File: src/rtl/mem_access_ctrl_if.sv
// Control-unit / memory bus bundle for mem_access_ctrl.
// master = control unit plus memory model side, slave = the sequencer.
interface mem_access_ctrl_if #(
    parameter int ADDR_W = 32,
    parameter int DATA_W = 32
);
    logic              req;
    logic              we;
    logic [ADDR_W-1:0] addr;
    logic [DATA_W-1:0] wdata;
    logic              busy;
    logic              done;
    logic              err;
    logic [DATA_W-1:0] rdata;
    logic [ADDR_W-1:0] mem_addr;
    logic [DATA_W-1:0] mem_wdata;
    logic              mem_rd;
    logic              mem_wr;
    logic              mem_ready;
    logic [DATA_W-1:0] mem_rdata;

    modport master (
        output req, we, addr, wdata, mem_ready, mem_rdata,
        input  busy, done, err, rdata, mem_addr, mem_wdata, mem_rd, mem_wr
    );

    modport slave (
        input  req, we, addr, wdata, mem_ready, mem_rdata,
        output busy, done, err, rdata, mem_addr, mem_wdata, mem_rd, mem_wr
    );
endinterface

File: src/rtl/mem_access_ctrl.sv
// Multi-cycle single-word memory access sequencer (IDLE/SETUP/ACCESS/DONE).
// Optional misaligned-address rejection is enabled by defining MEM_ALIGN_CHECK_EN.
module mem_access_ctrl #(
    parameter int ADDR_W  = 32,
    parameter int DATA_W  = 32,
    parameter int TIMEOUT = 15
) (
    input logic              clk,
    input logic              rst,
    mem_access_ctrl_if.slave bus
);
    localparam int CNT_W = (TIMEOUT < 2) ? 1 : $clog2(TIMEOUT + 1);
    localparam logic [CNT_W-1:0] CNT_LAST = CNT_W'((TIMEOUT == 0) ? 0 : TIMEOUT - 1);

    typedef enum logic [1:0] {IDLE, SETUP, ACCESS, DONE} state_t;

    state_t            state;
    logic              we_q;
    logic [CNT_W-1:0]  cnt;
    logic              busy_q, done_q, err_q, mem_rd_q, mem_wr_q;
    logic [DATA_W-1:0] rdata_q, mem_wdata_q;
    logic [ADDR_W-1:0] mem_addr_q;

    always_ff @(posedge clk) begin
        if (rst) begin
            state       <= IDLE;
            we_q        <= 1'b0;
            cnt         <= '0;
            busy_q      <= 1'b0;
            done_q      <= 1'b0;
            err_q       <= 1'b0;
            mem_rd_q    <= 1'b0;
            mem_wr_q    <= 1'b0;
            rdata_q     <= '0;
            mem_addr_q  <= '0;
            mem_wdata_q <= '0;
        end else begin
            // done/err are one-cycle pulses; only the DONE entry sets them
            done_q <= 1'b0;
            err_q  <= 1'b0;
            case (state)
                IDLE: begin
                    if (bus.req) begin
                        mem_addr_q  <= bus.addr;
                        mem_wdata_q <= bus.wdata;
                        we_q        <= bus.we;
                        cnt         <= '0;
                        busy_q      <= 1'b1;
`ifdef MEM_ALIGN_CHECK_EN
                        if (bus.addr[1:0] != 2'b00) begin
                            state  <= DONE;
                            done_q <= 1'b1;
                            err_q  <= 1'b1;
                        end else begin
                            state <= SETUP;
                        end
`else
                        state <= SETUP;
`endif
                    end
                end
                SETUP: begin
                    state    <= ACCESS;
                    mem_rd_q <= ~we_q;
                    mem_wr_q <= we_q;
                end
                ACCESS: begin
                    if (cnt != '1) cnt <= cnt + 1'b1;
                    // ready wins over a timeout landing on the same cycle
                    if (bus.mem_ready) begin
                        if (!we_q) rdata_q <= bus.mem_rdata;
                        mem_rd_q <= 1'b0;
                        mem_wr_q <= 1'b0;
                        state    <= DONE;
                        done_q   <= 1'b1;
                    end else if (TIMEOUT != 0 && cnt == CNT_LAST) begin
                        mem_rd_q <= 1'b0;
                        mem_wr_q <= 1'b0;
                        state    <= DONE;
                        done_q   <= 1'b1;
                        err_q    <= 1'b1;
                    end
                end
                DONE: begin
                    state  <= IDLE;
                    busy_q <= 1'b0;
                    cnt    <= '0;
                end
                default: state <= IDLE;
            endcase
        end
    end

    assign bus.busy      = busy_q;
    assign bus.done      = done_q;
    assign bus.err       = err_q;
    assign bus.rdata     = rdata_q;
    assign bus.mem_addr  = mem_addr_q;
    assign bus.mem_wdata = mem_wdata_q;
    assign bus.mem_rd    = mem_rd_q;
    assign bus.mem_wr    = mem_wr_q;
endmodule

File: src/flat_wrapper.sv
// flat-port wrapper written by rule: the top's interface ports become plain ports
module mem_access_ctrl_flat 
#(
    parameter int ADDR_W  = 32,
    parameter int DATA_W  = 32,
    parameter int TIMEOUT = 15
)
  (clk, rst, bus_req, bus_we, bus_addr, bus_wdata, bus_mem_ready, bus_mem_rdata, bus_busy, bus_done, bus_err, bus_rdata, bus_mem_addr, bus_mem_wdata, bus_mem_rd, bus_mem_wr);
  mem_access_ctrl_if #(.ADDR_W(ADDR_W), .DATA_W(DATA_W)) bus_i ();
  input logic clk;
  input logic rst;
  input wire logic [$bits(bus_i.req)-1:0] bus_req;
  input wire logic [$bits(bus_i.we)-1:0] bus_we;
  input wire logic [$bits(bus_i.addr)-1:0] bus_addr;
  input wire logic [$bits(bus_i.wdata)-1:0] bus_wdata;
  input wire logic [$bits(bus_i.mem_ready)-1:0] bus_mem_ready;
  input wire logic [$bits(bus_i.mem_rdata)-1:0] bus_mem_rdata;
  output wire logic [$bits(bus_i.busy)-1:0] bus_busy;
  output wire logic [$bits(bus_i.done)-1:0] bus_done;
  output wire logic [$bits(bus_i.err)-1:0] bus_err;
  output wire logic [$bits(bus_i.rdata)-1:0] bus_rdata;
  output wire logic [$bits(bus_i.mem_addr)-1:0] bus_mem_addr;
  output wire logic [$bits(bus_i.mem_wdata)-1:0] bus_mem_wdata;
  output wire logic [$bits(bus_i.mem_rd)-1:0] bus_mem_rd;
  output wire logic [$bits(bus_i.mem_wr)-1:0] bus_mem_wr;
  assign bus_i.req = bus_req;
  assign bus_i.we = bus_we;
  assign bus_i.addr = bus_addr;
  assign bus_i.wdata = bus_wdata;
  assign bus_i.mem_ready = bus_mem_ready;
  assign bus_i.mem_rdata = bus_mem_rdata;
  assign bus_busy = bus_i.busy;
  assign bus_done = bus_i.done;
  assign bus_err = bus_i.err;
  assign bus_rdata = bus_i.rdata;
  assign bus_mem_addr = bus_i.mem_addr;
  assign bus_mem_wdata = bus_i.mem_wdata;
  assign bus_mem_rd = bus_i.mem_rd;
  assign bus_mem_wr = bus_i.mem_wr;
  mem_access_ctrl #(.ADDR_W(ADDR_W), .DATA_W(DATA_W), .TIMEOUT(TIMEOUT)) u_core (.clk(clk), .rst(rst), .bus(bus_i));
endmodule
File: config.mk
export PLATFORM = ihp-sg13g2
export DESIGN_NAME = mem_access_ctrl_flat
export DESIGN_NICKNAME = d
export VERILOG_FILES = /design/src/rtl/mem_access_ctrl_if.sv /design/src/rtl/mem_access_ctrl.sv /design/src/flat_wrapper.sv
export SDC_FILE = /design/constraint.sdc
export NUM_CORES = 1
export LEC_CHECK = 0
export ABC_AREA = 1
export BUFFER_PORTS_ARGS = -buffer_cell sg13g2_buf_2
export CAP_MARGIN = 30
export CORE_ASPECT_RATIO = 1.5
export CORE_MARGIN = 25
export CORE_UTILIZATION = 45
export DETAILED_ROUTE_END_ITERATION = 16
export GPL_TIMING_DRIVEN = 0
export MAX_ROUTING_LAYER = Metal4
export PLACE_DENSITY = 0.76
export SYNTH_ARGS = -nofsm -noshare
export SYNTH_HDL_FRONTEND = slang
export SYNTH_SLANG_ARGS = --single-unit
File: constraint.sdc
create_clock -name clk -period 2.1 [get_ports clk]
set_input_delay 0 -clock clk [delete_from_list [all_inputs] [get_ports clk]]
set_output_delay 0 -clock clk [all_outputs]
set_load 0.005 [all_outputs]
* Word level (Yosys, flattened, before mapping)
Cells that the tools add are included. Widths: inputs -> output; s select.
Storage, ports and cells: output and inout port bits 101, logic and storage cells 49, register bits 108, bits of input ports 101
Operators by class: muxes and demuxes 15, reductions and logical operators 12, bitwise operators 2, eq/ne operators 8, add/sub/neg operators 1
Operator list (number):
- $pmux 4 s3 | 1
- $mux 4 | 2
- $pmux 2 s4 | 1
- $reduce_and 2->1 | 4
- $mux 2 | 3
- $pmux 1 s2 | 3
- $reduce_and 3->1 | 2
- $mux 1 | 5
- $add 4x1->4 const B | 1
- $eq 2x2->1 const B | 2
- $eq 4x4->1 const B | 1
- $ne 4x4->1 const B | 1
- $reduce_bool 2->1 | 2
- $ne 3x2->1 const B | 1
- $reduce_bool 3->1 | 1
- $reduce_or 3->1 | 1
- $eq 2x1->1 const B | 1
- $logic_not 2->1 | 1
- $ne 2x1->1 const B | 1
- $ne 2x2->1 const B | 1
- $not 1->1 | 2
- $reduce_or 2->1 | 1

* Longest topological paths before layout
Gate-level depths: netlist (run 1).
word-level depth 4, mapped depth 7, gate-level depth less buffers 7

* Least setup slack after synthesis (run 1)
OpenSTA, ideal clock, no wires.
path type register -> register, from register u_core.state[0], to register u_core.mem_wdata_q[10], in the netlist u_core.bus.mem_wdata[10], arrival 0.733 ns, stages on the path, launching flop included 8, library setup time 0.126 ns, slack 1.241 ns, cell sequence dfrbpq_1 > inv_1 > nand3_1 > buf_1 > buf_2 > buf_2 > o21ai_1 > a21oi_1
Between the ends: word-level cells in the longest chain between the ends 2
RTL lines:
- start, declared | RTL line mem_access_ctrl.sv:17 | state_t state;
- start signal, assigned | RTL line mem_access_ctrl.sv:26 | state <= IDLE;
- start signal, assigned | RTL line mem_access_ctrl.sv:58 | state <= SETUP;
- start signal, assigned | RTL line mem_access_ctrl.sv:63 | state <= ACCESS;
- $logic_not 2->1 | RTL line mem_access_ctrl.sv:41 | case (state)
- $reduce_and 2->1 (no line)
- end signal, assigned | RTL line mem_access_ctrl.sv:45 | mem_wdata_q <= bus.wdata;
- end, declared | RTL line mem_access_ctrl.sv:21 | logic [DATA_W-1:0] rdata_q, mem_wdata_q;
Every way passes these cells. A chain may end at the register's enable or synchronous reset.

* Worst setup path in the final report (run 1)
from register u_core.state[1], to register u_core.rdata_q[30], in the netlist u_core.bus.rdata[30]
Between the ends: word-level cells in the longest chain between the ends 2
RTL lines:
- $eq 2x2->1 | RTL line mem_access_ctrl.sv:41
- $reduce_and 3->1 (no line)
- end signal, assigned | RTL line mem_access_ctrl.sv:71 | if (!we_q) rdata_q <= bus.mem_rdata;
- end, declared | RTL line mem_access_ctrl.sv:21
Every way passes these cells.

==> results of run 1 <==
-- per-stage QoR --
step / setup slack, ps / power, uW / instance area (um2) / instances
after detailed placement: 676 / 3530 / 11100 / 826
after global routing: 512 / 5530 / 13500 / 947
final: 624 / 5360 / 13500 / 947
after CTS: 653 / 5370 / 13500 / 947
after floorplan: 1240 / 3250 / 9060 / 593
after global placement: 976 / 3490 / 10900 / 794
-- cell usage after synthesis (2+ instances only) --
cell,number
dfrbpq_1,108
inv_1,107
a21oi_1,105
o21ai_1,100
buf_1,22
nand2_1,13
buf_2,7
nor2_1,7
buf_4,4
nand3_1,3
nor3_1,2
-- sequential cells by signal (all words and copies together) (netlist names) --
register and flops:
u_core.bus.mem_wdata 32, u_core.bus.mem_wr 1, u_core.bus.rdata 32, u_core.state 2, u_core.bus.done 1, u_core.bus.mem_rd 1, u_core.bus.err 1, u_core.we_q 1
u_core.bus.mem_addr 32, u_core.cnt 4, u_core.bus.busy 1
-- kinds of logic (layout without fill, tap and decap cells) --
group	Yosys count	after routing	synth area share, %
other	1	108	0.0876
AO/OA/AOI/OAI	206	206	22.6
buffers and inverters	141	495	10.5
AND/OR/NAND/NOR	30	30	2.96
flip-flops	108	108	63.9
-- power breakdown --
group	total (uW)	internal [uW]	switching, uW
clock network	1720	1150	571
registers	3040	2980	54.1
logic	604	305	299
-- area by class of cell --
cell class                 count  area, um2  share of cell area (%)
buffer                        33        281                    2.08
clock buffer                  17        749                    5.54
clock inverter                 4       21.8                   0.161
inverter                     108        590                    4.36
multi-input combinational    236       2120                    15.6
sequential                   108       5290                    39.1
tie                          108        784                    5.80
timing repair buffer         333       3690                    27.3
-- how the worst min path moves through the flow --
stage,startpoint,cells after the start,end
2_1_floorplan,rst,1,u_core.bus.busy
3_3_place_gp,bus_mem_ready,2,u_core.bus.err
3_5_place_dp,bus_mem_ready,2,u_core.bus.err
4_1_cts,bus_mem_ready,3,u_core.bus.err
5_1_grt,bus_mem_ready,3,u_core.bus.err
6_report,bus_mem_ready,3,u_core.bus.err
-- placed cells by master (no fill, tap or decap), drive strengths merged, types with 2 or more instances in the layout --
cell type and instances:
buf 283, inv 112, dfrbpq 108, tiehi 108, a21oi 105, o21ai 100
dlygate4sd3 100, nand2 13, nor2 8, nand3 3, nor3 2
-- worst min-delay path, cell delays in order --
cell and delay [ps]:
dlygate4sd3_1 350, buf_2 90, nor3_1 40
-- routing by layer --
metal	global-route usage, %	up-vias	wire length (um)
Metal1	-	2466	-
Metal2	26.7	2262	14400
Metal3	13.7	146	10000
Metal4	0.523	0	893
Metal5	-	-	0
==> flow_metrics.tcl, run 1 <==
set metrics [dict create \
    final.setup.tns_ps 0 \
    clock_skew_ps 3.99 \
    yosysWarningCount 1 \
    r2r_setup_slack_ps 620 \
    cp-startpoint "u_core.state[1]" \
    worst_pin_slew_ps 218 \
    cts_hold_buffers 100 \
    die_height_um 216 \
    ys_types 19 \
    num_rows 43 \
    crit_required_ps 2260 \
    worstPathArrival_ps 1630 \
    dr.first_iter.drc_count 269 \
    grt_pass1_wl_um 37900 \
    cts.sink_count 108 \
    synth_area_leaders "dfrbpq_1, a21oi_1, o21ai_1, inv_1, buf_1" \
    crit_chain "inv_2, nor2_2, nand3_1, buf_4, buf_1, buf_4, buf_1, o21ai_1, a21oi_1" \
    run_status "finished with violations" \
    ir_drop_mv 5.56 \
    whs_ps 215 \
    violations "fanout limit" \
    vias 4874 \
    synth_top_area_share_pct 63.9 \
    h-tree-depth 4 \
    dieArea_um2 34800 \
    root_buffer "buf_8" \
    powerDensity_nw_per_um2 396 \
    grt_max_degree 17 \
    viasPerCell 5.15 \
    clock_latency_ps 300 \
    drv_fanout 1 \
    layout-drive-gt1-share_pct 24.4 \
    numCtsBuffers 17 \
    p_leak_uw 0.396 \
    design.core.area_um2 17900 \
    cts_buffer_depth 2 \
    dp_hpwl_um 18100 \
    finalSetupViolCount 0 \
    critPathMaxFanout 8 \
    max_freq_ghz 0.678 \
    wl_um 25300 \
    ctsResizeCount 0 \
    syn_inst 486 \
    r2r_cells 9 \
    die_w_um 161 \
    syn2layout_area_growth_pct 63.2 \
    seq_area_frac_synth_pct 63.9 \
    slew_headroom_pct 91.3 \
    critical_path.top_delay_family "buffers and inverters" \
    final.min_clock_period_ps 1480 \
    slew_violations 0 \
    antenna-diode-count 0 \
    cp_num_buf_inv 5 \
    wl_per_cell_um 26.7 \
    rr_startpoint "u_core.state[1]" \
    nWellTaps 0 \
    end_kind "flip-flop" \
    fin_crit_sh_pct 70.3 \
    worstSetupEndpoint "u_core.bus.rdata[30]" \
    post-route-util_pct 75.7 \
    firstDrtPassIters 4 \
    start_util_pct 46.4 \
    critPathSlowestCell "dfrbpq_1" \
    io_buffers 201 \
    r2r_end "u_core.bus.rdata[30]" \
    avgSynthCellArea_um2 17.0 \
    clk_pin_slew_worst_paths_ps 30 \
    rsz0062_at_grt "no" \
    nets 1046 \
    grt_pass1_vias 5010 \
    min_path_type "input port to flip-flop" \
    track_usage_pct 13.6 \
    maxCapViolCount 0 \
    synth_area_leader_cell "dfrbpq_1" \
    cts_setup_buffers 0 \
    post-route-drc-count 0 \
    grt_overflow 0 \
    worstSetupPathType "flip-flop to flip-flop" \
    io_pins 202 \
    ys_seq_elements 108 \
    start_kind "flip-flop" \
    gp_congestion 0.741 \
    cts_tree "built" \
    cp.depth 9 \
    synth_area_um2 8280 \
    postRouteAntennaNets 0 \
    hold_violations 0 \
    synth_top_flop_cell "dfrbpq_1" \
    cp_slowest_stage_delay_ps 190 \
    antenna_found_initial 0 \
    nFillCells 730 \
]
No activity file was read; power rests on OpenSTA's default activity.
==> inputs of run 2 (changes only) <==
Settings changed: ABC_AREA 1 to 0, PLACE_DENSITY 0.76 to 0.75.
Clock period 2.1 ns to 1.5 ns, I/O delays scaled along.
==> flow_metrics.tcl, run 2 <==
set metrics [dict create \
    start_util_pct 45.7 \
    highest_layer "Metal4" \
    grt_max_degree 17 \
    drv_fanout 1 \
    track_usage_pct 13.0 \
    antenna-diode-count 0 \
    grt_overflow 0 \
    dieArea_um2 36500 \
    critPathMaxFanout 8 \
    powerDensity_nw_per_um2 524 \
    finalNonFillerCells 946 \
    power_uw 7390 \
    r2r_cells 9 \
    whs_path_depth 3 \
    metal4_wirelength_um 1070 \
    viasPerCell 5.13 \
    io_pins 202 \
    rsz0062_at_grt "no" \
    grt_pass1_vias 5006 \
    final_common_cell "buf_2" \
    layout-drive-gt1-share_pct 32.9 \
    dp.cells 825 \
    nets 1045 \
    min_path_type "input port to flip-flop" \
    wl_um 25000 \
    vias 4853 \
    avgSynthCellArea_um2 18.2 \
    p_leak_uw 0.462 \
    post-route-drc-count 0 \
    seq_area_frac_synth_pct 59.8 \
    synth_top_area_share_pct 59.8 \
    hold_violations 0 \
    max_freq_ghz 0.711 \
    end_kind "flip-flop" \
    ys_seq_elements 108 \
    grt_pass1_wl_um 37400 \
    placed_area_um2 11700 \
    h-tree-depth 4 \
    slew_violations 0 \
    die_w_um 164 \
    synth_comb_area_leader "simple AND/OR/NAND/NOR gates" \
    yosysWarningCount 1 \
    gp_congestion 0.723 \
    worstSetupPathType "flip-flop to flip-flop" \
    wl_metal3_um 9560 \
    synth-simple-area-share_pct 20.5 \
    design_area_um2 14100 \
    maxCapViolCount 0 \
    synthTopCellsByCount "nand2_1, dfrbpq_1, a21oi_1" \
    synth_area_leader_cell "dfrbpq_1" \
    ir_drop_mv 8.65 \
    cts_tree "built" \
    numCtsBuffers 17 \
    synth_area_um2 8850 \
    worst_slack_ps 94.3 \
    firstDrtPassIters 4 \
    run_status "finished with violations" \
    fin_crit_sh_pct 93.7 \
    worstPathArrival_ps 1570 \
    cts.sink_count 108 \
    post-synth-top-count-cell "nand2_1" \
    finalSetupViolCount 0 \
    violations "fanout limit" \
    synth_top_flop_cell "dfrbpq_1" \
    start_kind "flip-flop" \
    die_height_um 222 \
    syn2layout_area_growth_pct 59.4 \
    num_rows 45 \
    synth_area_leaders "dfrbpq_1, nand2_1, a21oi_1, a21oi_2, nand2_2" \
    crit_required_ps 1660 \
    synth_xor_xnor_area_share_pct 0 \
    whs_ps 13.9 \
    clock_latency_ps 300 \
    postRouteAntennaNets 0 \
    mostFrequentLayoutCells "buf_2, nand2_1, dfrbpq_1, tiehi, dlygate4sd3_1" \
    ys_types 23 \
    design.core.area_um2 19400 \
    yosys-mux-area-fraction_pct 0 \
    worst_pin_slew_ps 311 \
    clk_pin_slew_worst_paths_ps 30 \
    cts_buffer_depth 2 \
    clock_skew_ps 3.91 \
    wirelength_metal2_um 14300 \
    root_buffer "buf_8" \
    synth_compound_area_share_pct 13.3 \
    io_buffers 200 \
    wl_per_cell_um 26.4 \
    dr.first_iter.drc_count 219 \
    final.min_clock_period_ps 1410 \
    antenna_found_initial 0 \
    dp_slack_ps -199 \
    nWellTaps 0 \
    syn_inst 486 \
    dp_hpwl_um 18400 \
    slew_headroom_pct 87.6 \
]
## run 2: worst max-delay path, stage by stage (launching register included)
cell,delay [ps]
dfrbpq_1,190
buf_8,70
buf_1,150
nor2b_2,200
and3_1,170
buf_8,100
buf_16,70
buf_2,160
nand2_2,90
a21oi_2,70
## run 2: path summary, 6_finish.rpt
kind / start / to / slack, ps
worst max-delay path: u_core.state[1] / u_core.bus.rdata[20] / 90
worst min-delay path: rst / u_core.bus.done / 10
worst max register to register: u_core.state[1] / u_core.bus.rdata[20] / 90
worst min register to register: u_core.bus.busy / u_core.bus.busy / 290
## run 2: power by group
group	switching (uW)	internal, uW	total (uW)
logic	380	444	824
clock network	811	1600	2410
registers	54.3	4100	4150
## run 2: area by class of cell
| cell class | count | area, um2 |
|---|---|---|
| Sequential cell | 108 | 5290 |
| Fill cell | 807 | 5250 |
| Timing Repair Buffer | 332 | 3700 |
| Multi-Input combinational cell | 338 | 2990 |
| Tie cell | 108 | 784 |
| Clock buffer | 17 | 749 |
| Buffer | 35 | 537 |
| Inverter | 4 | 23.6 |
| Clock inverter | 4 | 21.8 |
## run 2: through the flow
step,utilization [%],setup TNS [ps]
after global placement,59.1,0
after floorplan,-,0
after global routing,72.9,0
final,72.9,0
after CTS,72.8,0
after detailed placement,60.3,-6690
## run 2: routing by layer
layer	track usage (%)	vias up
Metal1	-	2477
Metal2	25.9	2225
Metal3	12.7	151
Metal4	0.387	0
Metal5	-	-
## run 2: kinds of logic (layout without fill, tap and decap cells)
family                 count (synthesis)  in the layout
AO/OA/AOI/OAI                        111            111
AND/OR/NAND/NOR                      227            227
other                                  1            108
buffers and inverters                 39            392
flip-flops                           108            108
## run 2: repair_timing
action / CTS / global route
cloned: 0 / 0
hold buffers: 100 / 0
setup endpoints to repair: 45 / 46
setup buffers: 0 / 0
endpoints found under the hold margin: 100 / 0
gates resized for setup: 3 / 9
==> inputs of run 3 (changes only) <==
Settings changed: CORE_MARGIN 25 to 20.
==> flow_metrics.tcl, run 3 (synthesis gave the netlist of run 2 again) <==
set metrics [dict create \
    viasPerCell 5.14 \
    grt_overflow 0 \
    critPathSlowestCell "buf_1" \
    r2r_setup_slack_ps 70 \
    metal3_usage_pct 14.3 \
    post-route-util_pct 74.2 \
    track_usage_pct 14.5 \
    cpMostUsedCell "buf_8" \
    worstPathArrival_ps 1590 \
    nWellTaps 0 \
    p_leak_uw 0.439 \
    power_frac_seq_pct 56.1 \
    placed_area_um2 11700 \
    design.core.area_um2 19000 \
    syn2layout_area_growth_pct 59.4 \
    maxCapViolCount 0 \
    end_kind "flip-flop" \
    netSwitchingPower_uw 1260 \
    comb_power_share_pct 11.3 \
    final.min_clock_period_ps 1430 \
    layout-drive-gt1-share_pct 32.9 \
    min_path_type "input port to flip-flop" \
    power_uw 7410 \
    die_w_um 154 \
    critPathMaxFanout 8 \
    clk_pin_slew_worst_paths_ps 30 \
    gp_congestion 0.740 \
    intPower_uw 6150 \
    crit_required_ps 1670 \
    vias 4858 \
    post-route-drc-count 0 \
    cp_slowest_stage_delay_ps 220 \
    whs_path_depth 3 \
    start_util_pct 46.6 \
    grt_pass1_vias 5035 \
    worst_pin_slew_ps 267 \
    drv_fanout 1 \
    clock_latency_ps 300 \
    powerDensity_nw_per_um2 525 \
    wl_um 25500 \
    io_buffers 200 \
    antenna_found_initial 0 \
    clock_skew_ps 3.53 \
    rsz0062_at_grt "no" \
    fin_crit_sh_pct 95.1 \
    io_pins 202 \
    max_freq_ghz 0.701 \
    worstSetupPathType "flip-flop to flip-flop" \
    start_kind "flip-flop" \
    grt_max_degree 17 \
    mostFrequentLayoutCells "buf_2, nand2_1, dfrbpq_1, tiehi, dlygate4sd3_1" \
    final_common_cell "buf_2" \
    finalSetupViolCount 0 \
    dieArea_um2 32700 \
    grt_busiest_layer "Metal2" \
    run_status "finished with violations" \
    h-tree-depth 4 \
    numCtsBuffers 17 \
    dr.first_iter.drc_count 202 \
    design_area_um2 14100 \
    cts_tree "built" \
    cts_buffer_depth 2 \
    ir_drop_mv 15.3 \
    nets 1045 \
    grt_pass1_wl_um 37600 \
    root_buffer "buf_8" \
    use_metal2_pct 28.5 \
    antenna-diode-count 0 \
    r2r_cells 9 \
    cts.sink_count 108 \
    wl_per_cell_um 26.9 \
    violations "fanout limit" \
    hold_violations 0 \
    p_sw_share_pct 17.0 \
    crit_chain "buf_8, buf_2, nor2b_2, and3_1, buf_8, buf_16, buf_1, nand2_2, a21oi_2" \
    grt_util_metal4_pct 0.808 \
    die_height_um 212 \
    dp_hpwl_um 18200 \
    cts_setup_buffers 0 \
    postRouteAntennaNets 0 \
    slew_violations 0 \
    slew_headroom_pct 89.4 \
    num_rows 44 \
    clkPwrFrac_pct 32.6 \
    firstDrtPassIters 4 \
]
## run 3: final timing paths
kind | from | endpoint
worst max-delay path | u_core.state[1] | u_core.bus.rdata[8]
worst min register to register | u_core.bus.mem_addr[25] | u_core.bus.mem_addr[25]
worst max register to register | u_core.state[1] | u_core.bus.rdata[8]
worst min-delay path | rst | u_core.bus.done
## run 3: power groups by stage
stage / sequential, uW / clock, uW / combinational (uW)
final: 4160 / 2420 / 837
after global routing: 4160 / 2540 / 905
after CTS: 4150 / 2460 / 811
after detailed placement: 4190 / 0 / 641
after global placement: 4180 / 0 / 592
after floorplan: 4180 / 0 / 312
## run 3: stage by stage
stage	setup slack, ps	hold slack, ps	cells	setup TNS (ps)
6_report	73.7	39.6	946	0
2_1_floorplan	571	61.4	593	0
3_5_place_dp	-203	171	825	-6840
4_1_cts	5.72	14.5	946	0
3_3_place_gp	471	163	793	0
5_1_grt	5.10	42.2	946	0
## run 3: area by class of cell
cell class,instances,area [um2]
Sequential cell,108,5290
Fill cell,777,4900
Timing Repair Buffer,332,3700
Multi-Input combinational cell,338,2990
Tie cell,108,784
Clock buffer,17,749
Buffer,35,537
Inverter,4,23.6
Clock inverter,4,21.8
## run 3: what timing repair did
item                                   CTS  global route
hold buffers                           100             0
setup endpoints to repair               45            50
gates resized for setup                  7             5
endpoints found under the hold margin  100             0
## run 3: per-layer routing
metal	wire length [um]	vias to the layer above	share of wire, %
Metal5	0	-	0
Metal1	-	2482	-
Metal3	10200	151	40
Metal4	1140	0	4.5
Metal2	14200	2225	56
## run 3: worst max-delay path, delay by kind of cell (launching register included)
kind / cells / cell delay, ps
buffers and inverters: 5 / 580
AND/OR/NAND/NOR: 3 / 450
AO/OA/AOI/OAI: 1 / 60
flip-flops: 1 / 190
